<file path="config.mk">
export PLATFORM = ihp-sg13g2
export DESIGN_NAME = fdiv
export DESIGN_NICKNAME = d
export VERILOG_FILES = /design/src/rtl/fdiv.sv
export SDC_FILE = /design/constraint.sdc
export NUM_CORES = 1
export LEC_CHECK = 0
export ABC_AREA = 1
export BUFFER_PORTS_ARGS = -buffer_cell sg13g2_buf_4
export CAP_MARGIN = 20
export CORE_UTILIZATION = 38
export DETAILED_ROUTE_END_ITERATION = 8
export GPL_ROUTABILITY_DRIVEN = 0
export PLACE_DENSITY_LB_ADDON = 0.15
export SYNTH_ARGS = -nofsm -noshare
export SYNTH_HDL_FRONTEND = slang
export SYNTH_SLANG_ARGS = --single-unit
</file>
<file path="constraint.sdc">
create_clock -name clk -period 7.8 [get_ports clk]
set_input_delay 1.56 -clock clk [delete_from_list [all_inputs] [get_ports clk]]
set_output_delay 1.56 -clock clk [all_outputs]
set_load 0.03 [all_outputs]
</file>
<file path="src/rtl/fdiv.sv">
`default_nettype none
// ============================================================================
// Module   : fdiv
// Purpose  : Iterative binary32 divider, rslt = x / y. Radix-2 restoring,
//            one quotient bit per clock, round-to-nearest-even, full
//            subnormal support. Fixed 28-clock latency from acceptance.
// Revision : 1.0  initial release
// ============================================================================
module fdiv #(
    parameter logic [31:0] QNAN = 32'hffc00000
) (
    input  logic        clk,
    input  logic        reset,
    input  logic        req,
    input  logic [31:0] x,
    input  logic [31:0] y,
    output logic        busy,
    output logic        valid,
    output logic [31:0] rslt,
    output logic [4:0]  flag
);

    typedef enum logic [1:0] {S_IDLE, S_PREP, S_DIV, S_RND} state_t;

    state_t      r_state, w_next;
    logic [31:0] r_x, r_y;
    logic [4:0]  r_cnt;
    logic [24:0] r_rem;
    logic [23:0] r_my;
    logic [25:0] r_q;
    logic [9:0]  r_exp;
    logic        r_sign;
    logic        r_special;
    logic [31:0] r_sp_rslt;
    logic [4:0]  r_sp_flag;
    logic        r_valid;
    logic [31:0] r_rslt;
    logic [4:0]  r_flag;

    // Leading-zero count of a 24-bit significand (24 when all zero).
    function automatic logic [4:0] f_lzc24(input logic [23:0] v);
        logic [4:0] n;
        n = 5'd24;
        for (int i = 0; i < 24; i++) begin
            if (v[i]) n = 5'(23 - i);
        end
        return n;
    endfunction

    // ---------------- operand decode (used in PREP) ----------------
    logic [7:0]  w_xe, w_ye;
    logic [22:0] w_xf, w_yf;
    logic        w_x_nan, w_y_nan, w_x_snan, w_y_snan;
    logic        w_x_inf, w_y_inf, w_x_zero, w_y_zero, w_sign;
    logic [23:0] w_mx0, w_my0, w_mxn, w_myn;
    logic [4:0]  w_lzx, w_lzy;
    logic [9:0]  w_ex, w_ey, w_e;
    logic        w_mx_lt;
    logic [24:0] w_mxs;

    assign w_xe     = r_x[30:23];
    assign w_ye     = r_y[30:23];
    assign w_xf     = r_x[22:0];
    assign w_yf     = r_y[22:0];
    assign w_x_nan  = (&w_xe) & (|w_xf);
    assign w_y_nan  = (&w_ye) & (|w_yf);
    assign w_x_snan = w_x_nan & ~w_xf[22];
    assign w_y_snan = w_y_nan & ~w_yf[22];
    assign w_x_inf  = (&w_xe) & ~(|w_xf);
    assign w_y_inf  = (&w_ye) & ~(|w_yf);
    assign w_x_zero = ~(|r_x[30:0]);
    assign w_y_zero = ~(|r_y[30:0]);
    assign w_sign   = r_x[31] ^ r_y[31];

    // Subnormals: exponent field 0 behaves as 1, then left-normalise.
    assign w_mx0   = {|w_xe, w_xf};
    assign w_my0   = {|w_ye, w_yf};
    assign w_lzx   = f_lzc24(w_mx0);
    assign w_lzy   = f_lzc24(w_my0);
    assign w_mxn   = w_mx0 << w_lzx;
    assign w_myn   = w_my0 << w_lzy;
    assign w_ex    = {2'b00, ((w_xe == 8'd0) ? 8'd1 : w_xe)} - {5'b0, w_lzx};
    assign w_ey    = {2'b00, ((w_ye == 8'd0) ? 8'd1 : w_ye)} - {5'b0, w_lzy};
    // Pre-scaling the dividend guarantees the quotient integer bit is 1.
    assign w_mx_lt = (w_mxn < w_myn);
    assign w_mxs   = w_mx_lt ? {w_mxn, 1'b0} : {1'b0, w_mxn};
    assign w_e     = w_ex - w_ey + 10'd127 - {9'b0, w_mx_lt};

    logic        w_sp;
    logic [31:0] w_sp_rslt;
    logic [4:0]  w_sp_flag;

    // Special-operand results in priority order.
    always_comb begin
        w_sp      = 1'b1;
        w_sp_rslt = 32'h0;
        w_sp_flag = 5'h0;
        if (w_x_nan) begin
            w_sp_rslt = r_x | 32'h00400000;
            w_sp_flag = {w_x_snan | w_y_snan, 4'b0};
        end else if (w_y_nan) begin
            w_sp_rslt = r_y | 32'h00400000;
            w_sp_flag = {w_x_snan | w_y_snan, 4'b0};
        end else if ((w_x_zero & w_y_zero) | (w_x_inf & w_y_inf)) begin
            w_sp_rslt = QNAN;
            w_sp_flag = 5'b10000;
        end else if (w_x_inf) begin
            w_sp_rslt = {w_sign, 8'hff, 23'h0};
        end else if (w_y_zero) begin
            w_sp_rslt = {w_sign, 8'hff, 23'h0};
            w_sp_flag = 5'b01000;
        end else if (w_x_zero | w_y_inf) begin
            w_sp_rslt = {w_sign, 31'h0};
        end else begin
            w_sp = 1'b0;
        end
    end

    // ---------------- restoring divide step ----------------
    logic        w_ge;
    logic [24:0] w_rem_sub;

    assign w_ge      = (r_rem >= {1'b0, r_my});
    assign w_rem_sub = w_ge ? (r_rem - {1'b0, r_my}) : r_rem;

    // ---------------- round and pack (used in RND) ----------------
    logic        w_tiny, w_lost, w_g, w_r, w_up, w_nx, w_ovf;
    logic [9:0]  w_shraw, w_en;
    logic [4:0]  w_sh;
    logic [51:0] w_wide;
    logic [25:0] w_qs;
    logic [24:0] w_mr;
    logic [31:0] w_res;
    logic [4:0]  w_flg;

    assign w_tiny  = r_exp[9] | (r_exp == 10'd0);
    assign w_shraw = 10'd1 - r_exp;
    assign w_sh    = w_tiny ? ((w_shraw > 10'd26) ? 5'd26 : w_shraw[4:0]) : 5'd0;
    assign w_wide  = {r_q, 26'b0} >> w_sh;
    assign w_qs    = w_wide[51:26];
    assign w_lost  = |w_wide[25:0];
    assign w_g     = w_qs[1];
    assign w_r     = w_qs[0] | w_lost | (|r_rem);
    assign w_up    = w_g & (w_r | w_qs[2]);
    assign w_mr    = {1'b0, w_qs[25:2]} + {24'b0, w_up};
    assign w_nx    = w_g | w_r;
    assign w_en    = r_exp + {9'b0, w_mr[24]};
    assign w_ovf   = ~w_tiny & (w_en >= 10'd255);

    // Select the final packed result and exception flags.
    always_comb begin
        w_res = {r_sign, 31'h0};
        w_flg = 5'h0;
        if (r_special) begin
            w_res = r_sp_rslt;
            w_flg = r_sp_flag;
        end else if (w_ovf) begin
            w_res = {r_sign, 8'hff, 23'h0};
            w_flg = 5'b00101;
        end else if (w_tiny) begin
            w_res = {r_sign, 7'b0, w_mr[23], w_mr[22:0]};
            w_flg = {3'b000, w_nx, w_nx};
        end else begin
            w_res = {r_sign, w_en[7:0], w_mr[22:0]};
            w_flg = {4'b0000, w_nx};
        end
    end

    // State register.
    always_ff @(posedge clk) begin
        if (!reset) r_state <= S_IDLE;
        else        r_state <= w_next;
    end

    // Next-state sequencing: accept, prepare, 26 divide steps, round.
    always_comb begin
        w_next = r_state;
        case (r_state)
            S_IDLE: if (req) w_next = S_PREP;
            S_PREP: w_next = S_DIV;
            S_DIV:  if (r_cnt == 5'd25) w_next = S_RND;
            S_RND:  w_next = S_IDLE;
            default: w_next = S_IDLE;
        endcase
    end

    // Datapath registers per state.
    always_ff @(posedge clk) begin
        if (!reset) begin
            r_x       <= 32'h0;
            r_y       <= 32'h0;
            r_cnt     <= 5'd0;
            r_rem     <= 25'h0;
            r_my      <= 24'h0;
            r_q       <= 26'h0;
            r_exp     <= 10'h0;
            r_sign    <= 1'b0;
            r_special <= 1'b0;
            r_sp_rslt <= 32'h0;
            r_sp_flag <= 5'h0;
            r_valid   <= 1'b0;
            r_rslt    <= 32'h0;
            r_flag    <= 5'h0;
        end else begin
            r_valid <= 1'b0;
            case (r_state)
                S_IDLE: begin
                    if (req) begin
                        r_x <= x;
                        r_y <= y;
                    end
                end
                S_PREP: begin
                    r_rem     <= w_mxs;
                    r_my      <= w_myn;
                    r_exp     <= w_e;
                    r_sign    <= w_sign;
                    r_special <= w_sp;
                    r_sp_rslt <= w_sp_rslt;
                    r_sp_flag <= w_sp_flag;
                    r_q       <= 26'h0;
                    r_cnt     <= 5'd0;
                end
                S_DIV: begin
                    r_rem <= {w_rem_sub[23:0], 1'b0};
                    r_q   <= {r_q[24:0], w_ge};
                    r_cnt <= r_cnt + 5'd1;
                end
                S_RND: begin
                    r_valid <= 1'b1;
                    r_rslt  <= w_res;
                    r_flag  <= w_flg;
                end
                default: ;
            endcase
        end
    end

    assign busy  = (r_state != S_IDLE);
    assign valid = r_valid;
    assign rslt  = r_rslt;
    assign flag  = r_flag;

endmodule
`default_nettype wire
</file>
==> out/summary.log, run 1 <==
[setup_path] CP startpoint r_exp[1]
[placed_design] total half-perimeter wirelength after legalization and detailed placement 65500 um
[setup_path] slowest cell on the critical path dfrbpq_1
[die] DIE WIDTH 324 um
[sta] relative slew slack 79.3%
[sta] final setup fails 0
[clocking] number of levels in the clock H-tree 2
[job] Maximum Capacitance Violations 0
[drt] Routed WL per cell 26.2 um
[sta] max-fanout violation count 0
[setup_path] crit end category flop
[drt] via count of the routed design 18000
[sta] time the worst path needs with I/O delays and setup 6.01 ns
[yosys] Distinct cells, synth 42
[setup_path] dominant cell type by count on the critical path nor2_2
[die] chip height 324 um
[drt] ANT nets after route 0
[yosys] average cell area after synthesis 12.0 sq um
[yosys] Seq cells post-synth 223
[clocking] clk slew on worst S/H paths 0.03 ns
[cells_and_area] area added between synthesis and finish 12.3%
[setup_path] capturing point of the worst reg2reg path rslt[5]
[sta] Tightest Pin Transition 0.518 ns
[yosys] number of warnings reported in the yosys synthesis log 1
[clocking] maximum clock insertion buffer count 3
[sta] RSZ-0062 raised after global routing no
[cells_and_area] Post-Route Utilization 43.0%
[setup_path] internal reg-to-reg setup slack 1.79 ns
[cells_and_area] fraction of layout cells with a size suffix above 1 7.19%
[sta] fmax 0.166 GHz
[setup_path] data required time of the critical path 7.93 ns
[drt] post-DR vias/cell 6.06
[clocking] number of clock sinks 223
[yosys] register area share after synthesis 34.4%
[die] Well-Tap Cells 0
[cells_and_area] filler cell count 5420
[yosys] area leader, netlist dfrbpq_1
[setup_path] maximum fanout along the worst path 8
[pwr] power density normalized to cell area 149 nW/um^2
[setup_path] R2R Path Start r_exp[1]
[sta] Pins Over Slew Limit 0
[die] Std-Cell Core Area 82900 sq um
[drt] drt first-iter violations 1250
[hold_path] instance count along the most critical hold path 2
[clocking] clock latency on the worst-skew pair 0.26 ns
[status] outcome finished, final reports clean
[die] total die area 105000 sq um
[die] starting utilization of the core area 38.3%
[die] Cell Rows 76
[clocking] post-CTS repair timing setup buffer count 0
[sta] Final period util 77.0%
[grt] via count of the first global-routing pass 17500
[drt] Remaining DRCs 0
[drt] wl on Metal2 39100 um
[setup_path] Critical Path Sink rslt[5]
[die] num ports 106
[grt] total track usage 9.55%
[setup_path] peak per-stage delay on the critical path 0.23 ns
[grt] initial antenna violation count 0
[setup_path] Critical Path AT 6.14 ns
[pwr] cell leakage power 3060 nW
[yosys] leading post-synthesis cells by cell area dfrbpq_1, nand2_1, o21ai_1
[clocking] quantity of hold-fixing buffers added after cts 0
[clocking] buffer cell driving the clock tree root buf_16
[sta] endpoints failing hold 0
[setup_path] worst reg2reg path depth 55
[drt] detailed-routing iteration count for the pre-antenna-repair pass 5
[hold_path] min-delay worst type flop to flop
[sta] worst clock skew 0.00768 ns
[drt] Detail Route Metal4 WL 3560 um
[clocking] count of cells resized by post-cts repair 0
[yosys] gate count after technology mapping 2636
[cells_and_area] net total in the final layout 3044
[yosys] proportion of netlist area held by the largest area contributor 34.4%
[cells_and_area] antenna cell count 0
[clocking] clock tree from TritonCTS built
[grt] largest net degree at the start of global routing 9
[hold_path] hold path start rslt[28]
[yosys] post-synthesis instance area 31800 sq um
[grt] grt ovf 0
[clocking] number of buffers created by CTS 33
[drt] Metal3 wire length 35300 um
[pwr] Peak supply drop 6.03 mV
[pwr] Final Power 0.00531 W
[placed_design] number of buffer cells added on primary ports 105
[drt] detailed-route wire length 78000 um
[grt] first-pass GRT wire length 120000 um
[sta] Setup TNS 0 ns
[setup_path] critical path startpoint category flop
[setup_path] WS Path Type flop to flop
==> power breakdown <==
part | internal, W | total, W | switching, W
Sequential | 0.00174 | 0.00183 | 0.0000921
Combinational | 0.000842 | 0.00252 | 0.00167
Clock | 0.000616 | 0.000962 | 0.000343
Total | 0.00320 | 0.00531 | 0.00211
==> Yosys cell counts, drive strengths merged <==
cell type / n
dfrbpq: 223
nor2: 249
dlygate4sd2: 8
a21o: 12
or2: 3
a21oi: 334
nand2: 521
xor2: 12
a221oi: 24
mux2: 7
tiehi: 1
xnor2: 49
nand4: 18
a22oi: 34
nand3b: 4
or3: 1
inv: 251
o21ai: 331
nor2b: 24
nor4: 25
nand3: 207
and2: 20
and3: 4
nand2b: 42
nor3: 13
and4: 2
buf: 217
==> critical path: cells and delay by family, from the launching register on <==
family	cells	cell delay, ns
compound gates	5	0.53
flops	1	0.23
simple gates	40	3.79
buf+inv	10	1.28
==> routing by layer <==
metal / part of all wire, % / global-route usage, % / vias to the layer above
Metal1: - / - / 9333
Metal2: 50 / 23.2 / 8145
Metal3: 45 / 15.4 / 542
Metal4: 4.6 / 0.399 / 6
Metal5: 0.055 / 0 / -
==> cell usage in the layout, fill, tap and decap left out, types with 12 or more instances in the layout <==
master | Yosys | final
a22oi_1 | 34 | 34
a21oi_2 | 24 | 24
buf_4 | 17 | 105
xor2_1 | 12 | 12
xnor2_1 | 49 | 49
dfrbpq_1 | 223 | 223
nor2b_1 | 23 | 23
inv_1 | 241 | 242
nand3_1 | 207 | 207
a221oi_1 | 24 | 24
nand2_1 | 505 | 505
buf_1 | 174 | 204
a21oi_1 | 310 | 310
nand2b_1 | 36 | 36
nand4_1 | 18 | 18
nor2_2 | 16 | 16
nor3_1 | 12 | 12
nand2_2 | 16 | 16
and2_1 | 20 | 20
tiehi | 1 | 223
nor4_1 | 25 | 25
buf_16 | 4 | 33
nor2_1 | 233 | 233
o21ai_1 | 331 | 331
==> flip-flops by register name, indices dropped and copies added, names as in the netlist, 2 cells and up <==
name / flops
r_q: 26
r_sp_flag: 2
r_my: 24
r_cnt: 5
flag: 5
r_sp_rslt: 25
r_exp: 10
r_y: 32
r_x: 32
r_rem: 25
rslt: 32
r_state: 2
==> worst min-delay path by stage <==
stage          endpoint  slack, ns
2_1_floorplan   flag[3]       0.27
3_3_place_gp   rslt[20]       0.30
3_5_place_dp   rslt[20]       0.30
4_1_cts        rslt[20]       0.31
5_1_grt        rslt[20]       0.33
6_report       rslt[28]       0.30
==> layout make-up <==
class,instances,area [sq um],share of cell area (%)
Clock buffer,33,1500,4.20
Clock inverter,1,5.44,0.0153
Inverter,251,1400,3.93
Multi-Input combinational cell,1936,17200,48.3
Sequential cell,223,10900,30.6
Tie cell,223,1620,4.54
Timing Repair Buffer,309,3000,8.42
==> logic make-up (layout without fill, tap and decap cells) <==
family                 after synthesis  after routing  share of synthesized area, %
XOR/XNOR                            61             61                          2.79
buffers and inverters              476            594                          11.4
AND/OR/NAND/NOR                   1133           1133                          28.9
AO/OA/AOI/OAI                      735            735                          22.2
other                                1            223                        0.0229
multiplexers                         7              7                         0.400
flip-flops                         223            223                          34.4
==> through the flow <==
step                hold WS, ns  std cells  worst slack (ns)  cell area (sq um)
CTS                       0.308       2976              1.95              35700
finish                    0.305       2976              1.79              35700
floorplan                 0.272       2858              3.47              33400
detailed placement        0.300       2942              1.99              34200
global route              0.329       2976              1.21              35700
global placement          0.296       2942              2.25              34200
Note: power is estimated with default switching activity, not from simulation.
==> inputs of run 2 (changes only) <==
Clock period 7.8 ns to 5.7 ns, I/O delays scaled along.
==> run 2 against run 1 <==
Compared with the run above:
- power up 37%
- first-iteration DRC count down 16%
- via count down 0.38%
- register-to-register slack worse by 1.3 ns
- global-route usage up 0.073 points
- design area up 0.33%
- sequential cell count unchanged
- clock power up 37%
- setup slack worse by 1.3 ns
- fmax up 15%
- wire length up 0.75%
- non-clock buffer count up 11
- largest power group unchanged
- highest routed layer unchanged
==> out/summary.log, run 2 (synthesis gave the netlist of run 1 again) <==
[setup_path] critical path depth 51
[setup_path] critical path startpoint category flop
[die] total die area 105000 sq um
[pwr] Peak supply drop 5.29 mV
[setup_path] capturing point of the worst reg2reg path rslt[8]
[drt] post-DR vias/cell 6.01
[cells_and_area] commonest non-fill, non-tap cell in the layout nand2_1
[sta] fmax 0.192 GHz
[die] Cell Rows 76
[cells_and_area] Post-Route Utilization 43.2%
[die] num ports 106
[clocking] clock latency on the worst-skew pair 0.26 ns
[placed_design] total half-perimeter wirelength after legalization and detailed placement 66000 um
[hold_path] capture endpoint of the worst hold path flag[3]
[sta] Final period util 91.6%
[die] Std-Cell Core Area 82900 sq um
[job] Maximum Capacitance Violations 0
[setup_path] WS Path Type flop to flop
[setup_path] crit end category flop
[drt] Routed WL per cell 26.3 um
[setup_path] slowest cell on the critical path dfrbpq_2
[grt] initial antenna violation count 1
[grt] first-pass GRT wire length 121000 um
[hold_path] hold path start r_sp_flag[3]
[setup_path] internal reg-to-reg setup slack 0.48 ns
[setup_path] dominant cell type by count on the critical path nor2_2
[clocking] number of buffers created by CTS 33
[setup_path] WP buf/inv 6
[cells_and_area] fraction of layout cells with a size suffix above 1 7.50%
[setup_path] CP startpoint r_exp[1]
[setup_path] peak per-stage delay on the critical path 0.22 ns
[sta] Tightest Pin Transition 0.612 ns
[setup_path] Critical Path AT 5.36 ns
[cells_and_area] antenna cell count 0
[grt] total track usage 9.62%
[clocking] clock tree from TritonCTS built
[die] DIE WIDTH 324 um
[sta] worst clock skew 0.0149 ns
[drt] ANT nets after route 0
[grt] via count of the first global-routing pass 17500
[setup_path] data required time of the critical path 5.84 ns
[grt] grt ovf 0
[grt] largest net degree at the start of global routing 9
[placed_design] setup slack after placement 0.365 ns
[setup_path] family with the most delay on the worst path simple AND/OR/NAND/NOR gates
[drt] via count of the routed design 18000
[clocking] maximum clock insertion buffer count 3
[pwr] Final Power 0.00729 W
[setup_path] R2R Path Start r_exp[1]
[sta] Final Worst Setup Slack 0.480 ns
[setup_path] maximum fanout along the worst path 8
[drt] drt first-iter violations 1056
[status] outcome finished, final reports clean
[die] Well-Tap Cells 0
[sta] RSZ-0062 raised after global routing yes
[drt] Remaining DRCs 0
[clocking] number of levels in the clock H-tree 2
[cells_and_area] highest-count cells in the layout ignoring fill and taps nand2_1, o21ai_1, a21oi_1, inv_1, nor2_1
[clocking] quantity of hold-fixing buffers added after cts 0
[cells_and_area] net total in the final layout 3055
[cells_and_area] area added between synthesis and finish 12.7%
[placed_design] number of buffer cells added on primary ports 105
[sta] final setup fails 0
[drt] detailed-route wire length 78600 um
[setup_path] worst reg2reg path depth 51
[sta] max-fanout violation count 0
[pwr] cell leakage power 3060 nW
[clocking] clk slew on worst S/H paths 0.03 ns
[sta] Pins Over Slew Limit 0
[sta] time the worst path needs with I/O delays and setup 5.22 ns
[clocking] number of clock sinks 223
[die] starting utilization of the core area 38.3%
[die] chip height 324 um
[pwr] power density normalized to cell area 204 nW/um^2
[clocking] buffer cell driving the clock tree root buf_16
[hold_path] min-delay worst type flop to flop
[sta] relative slew slack 75.6%
[hold_path] instance count along the most critical hold path 2
[drt] detailed-routing iteration count for the pre-antenna-repair pass 5
[sta] endpoints failing hold 0
[sta] Setup TNS 0 ns
-- run 2: cell types whose count changed in the layout (fill, tap and decap cells not counted), sizes merged --
| cell | delta |
|---|---|
| buf | +11 |
-- run 2: where the power goes --
group / internal [W] / switching [W]
registers: 0.00238 / 0.000126
logic: 0.00118 / 0.00229
clock network: 0.000843 / 0.000474
total: 0.00440 / 0.00289
-- run 2: layout make-up --
cell class | count | area (sq um)
Multi-Input combinational cell | 1936 | 17200
Timing Repair Buffer | 320 | 3110
Sequential cell | 223 | 10900
Fill cell | 5408 | 47100
Inverter | 251 | 1400
Clock inverter | 1 | 5.44
Tie cell | 223 | 1620
Clock buffer | 33 | 1500
-- run 2: worst max-delay path by stage --
stage,endpoint,slack [ns]
floorplan,rslt[8],1.37
global placement,rslt[24],0.57
detailed placement,rslt[24],0.37
CTS,rslt[24],0.34
global route,rslt[24],-0.01
finish,rslt[8],0.48
-- run 2: layer usage --
metal	wire, um	global-route usage [%]	share of wire (%)	vias up
Metal5	66	0	0.084	-
Metal4	3410	0.157	4.3	6
Metal3	35400	15.6	45	494
Metal2	39700	23.5	51	8113
Metal1	-	-	-	9345
-- run 2: worst min-delay path: cells and delay by family (launching register included) --
| family | cells | cell delay, ns |
|---|---|---|
| DFF | 1 | 0.17 |
| and+or+nand+nor | 2 | 0.09 |
-- run 2: what timing repair did --
action / CTS / global route
setup endpoints to repair: 0 / 32
resized for setup: 0 / 8
setup buffers: 0 / 6
-- run 2: per-stage QoR --
stage               hold WS (ns)  std cells  instance area (sq um)
global route               0.318       2987                  35800
finish                     0.297       2987                  35800
detailed placement         0.293       2947                  34200
global placement           0.289       2947                  34200
floorplan                  0.272       2858                  33400
CTS                        0.302       2981                  35700
==> inputs of run 3 (changes only) <==
==> constraint.sdc (replaced) <==
create_clock -name clk -period 5.7 [get_ports clk]
set_input_delay 0 -clock clk [delete_from_list [all_inputs] [get_ports clk]]
set_output_delay 0 -clock clk [all_outputs]
set_load 0.03 [all_outputs]
==> run 3 against run 2 <==
Compared with the run above:
- combinational power about the same
- die area unchanged
- setup slack worse by 0.016 ns
- critical path type unchanged
==> out/summary.log, run 3 (synthesis gave the netlist of run 1 again) <==
[clocking] clk slew on worst S/H paths 0.03 ns
[die] starting utilization of the core area 38.3%
[cells_and_area] area added between synthesis and finish 16.1%
[drt] via count of the routed design 18300
[die] Cell Rows 76
[placed_design] total half-perimeter wirelength after legalization and detailed placement 65300 um
[die] total die area 105000 sq um
[setup_path] crit end category flop
[grt] Metal3 capacity usage during global routing 15.6%
[setup_path] maximum fanout along the worst path 7
[pwr] Switching Power 0.00290 W
[cells_and_area] commonest non-fill, non-tap cell in the layout nand2_1
[grt] largest net degree at the start of global routing 9
[grt] GR Metal4 Demand/Resource 0.250%
[sta] worst clock skew 0.0107 ns
[pwr] fraction of power spent switching nets 39.6%
[setup_path] peak per-stage delay on the critical path 0.23 ns
[clocking] maximum clock insertion buffer count 3
[grt] total track usage 9.69%
[hold_path] min-delay worst type input port to flop
[cells_and_area] final std cell area, no fill 36900 sq um
[pwr] sequential fraction of design power 34.2%
[sta] fmax 0.191 GHz
[cells_and_area] Finished Layout Cells 3056
[setup_path] worst reg2reg path depth 52
[setup_path] critical path startpoint category flop
[setup_path] critical path depth 52
[die] DIE WIDTH 324 um
[drt] post-DR vias/cell 5.98
[sta] max-fanout violation count 0
[setup_path] Critical Path AT 5.37 ns
[clocking] number of levels in the clock H-tree 2
[sta] final setup fails 0
[placed_design] placed insts 2946
[sta] endpoints failing hold 0
[status] outcome finished, final reports clean
[cells_and_area] highest-count cells in the layout ignoring fill and taps nand2_1, o21ai_1, a21oi_1, inv_1, nor2_1
[pwr] power density normalized to cell area 199 nW/um^2
[drt] detailed-route wire length 78800 um
[pwr] Comb power frac 47.7%
[sta] Pins Over Slew Limit 0
[clocking] buffer cell driving the clock tree root buf_16
[setup_path] capturing point of the worst reg2reg path rslt[18]
[clocking] clock latency on the worst-skew pair 0.26 ns
[cells_and_area] filler cell count 5273
[sta] final hold slack 0.0495 ns
[die] chip height 324 um
[pwr] Internal Dissipation 0.00442 W
[setup_path] data required time of the critical path 5.83 ns
[drt] wl on Metal2 39600 um
[clocking] clock tree from TritonCTS built
[grt] Top Usage Layer GRT Metal2
[die] num ports 106
[placed_design] Placed Area 34200 sq um
[cells_and_area] fraction of layout cells with a size suffix above 1 7.23%
[sta] RSZ-0062 raised after global routing no
[grt] grt ovf 0
[grt] global routing usage on Metal2 23.7%
[job] Maximum Capacitance Violations 0
[setup_path] Critical Path Sink rslt[18]
[pwr] cell leakage power 3030 nW
[grt] first-pass GRT wire length 121000 um
[die] Std-Cell Core Area 82900 sq um
[grt] initial antenna violation count 0
[sta] relative slew slack 78.6%
[setup_path] WS Path Type flop to flop
[setup_path] WP buf/inv 9
[drt] Metal3 wire length 35400 um
[die] Well-Tap Cells 0
[setup_path] R2R Path Start r_exp[1]
[pwr] Peak supply drop 15.7 mV
[sta] Tightest Pin Transition 0.537 ns
[sta] Final period util 91.9%
[grt] via count of the first global-routing pass 18000
[sta] Setup TNS 0 ns
[setup_path] CP startpoint r_exp[1]
[drt] Routed WL per cell 25.8 um
[cells_and_area] net total in the final layout 3124
[clocking] number of clock sinks 223
[clocking] number of buffers created by CTS 33
[drt] Detail Route Metal4 WL 3700 um
[drt] drt first-iter violations 1120
[sta] time the worst path needs with I/O delays and setup 5.24 ns
[pwr] clock group share of total power 18.1%
[placed_design] number of buffer cells added on primary ports 105
[cells_and_area] antenna cell count 0
[setup_path] dominant cell type by count on the critical path nor2_2
[setup_path] family with the most delay on the worst path simple AND/OR/NAND/NOR gates
[drt] ANT nets after route 0
[setup_path] slowest cell on the critical path dfrbpq_1
[setup_path] internal reg-to-reg setup slack 0.46 ns
[drt] detailed-routing iteration count for the pre-antenna-repair pass 5
[drt] Remaining DRCs 0
run 3: changes by cell type in the layout (fill, tap and decap cells not counted):
cell and delta:
a21oi_1 -1, buf_2 -2, nand2_2 -1, dfrbpq_1 +1, nand2_1 +1, dfrbpq_2 -1
a21oi_2 +1, buf_1 +6, dlygate4sd3_1 +65
run 3: worst min-delay path by stage:
stage | from | end | slack [ns] | cells after the start
3_5_place_dp | y[30] | r_y[30] | 0.21 | 3
4_1_cts | y[31] | r_y[31] | 0.01 | 3
5_1_grt | y[31] | r_y[31] | 0.03 | 3
3_3_place_gp | y[30] | r_y[30] | 0.21 | 3
6_report | y[31] | r_y[31] | 0.05 | 3
2_1_floorplan | req | r_state[0] | 0.13 | 2
run 3: layout make-up:
cell class | count | area [sq um] | share of cell area, %
flip-flops and latches | 223 | 10900 | 29.6
inverters | 251 | 1400 | 3.80
repair buffers | 389 | 4200 | 11.4
tie cells | 223 | 1620 | 4.39
clock buffers | 33 | 1500 | 4.06
multi-input cells | 1936 | 17200 | 46.7
clock inverters | 1 | 5.44 | 0.0148
run 3: worst register-to-register path: cells and delay by family (launching register included):
family / cells / stage delay [ns]
buffers and inverters: 9 / 0.73
and+or+nand+nor: 38 / 3.52
AOI/OAI and AO/OA: 5 / 0.64
DFF: 1 / 0.23
run 3: metal layers:
metal	vias up	share of wire [%]
Metal3	544	45
Metal2	8252	50
Metal4	10	4.7
Metal5	-	0.084
Metal1	9475	-
run 3: through the flow:
stage	util (%)	setup WS (ns)	total power (W)
after global routing	44.5	0.00723	0.00785
after global placement	41.3	0.448	0.00591
after floorplan	-	1.37	0.00518
final	44.5	0.464	0.00733
after detailed placement	41.3	0.209	0.00593
after CTS	44.3	0.180	0.00730
run 3: power groups by stage:
stage / Sequential (W) / Combinational, W / Clock (W)
after global placement: 0.00252 / 0.00339 / 0
after floorplan: 0.00246 / 0.00272 / 0
final: 0.00251 / 0.00350 / 0.00132
after global routing: 0.00253 / 0.00392 / 0.00140
after CTS: 0.00251 / 0.00345 / 0.00134
after detailed placement: 0.00252 / 0.00341 / 0
run 3: timing repair:
| action | in CTS | in global routing |
|---|---|---|
| gates resized for setup | 0 | 5 |
| hold buffers | 65 | 0 |
| setup buffers | 0 | 11 |
| hold endpoints to repair | 66 | 0 |
| endpoints found under the setup margin | 0 | 33 |
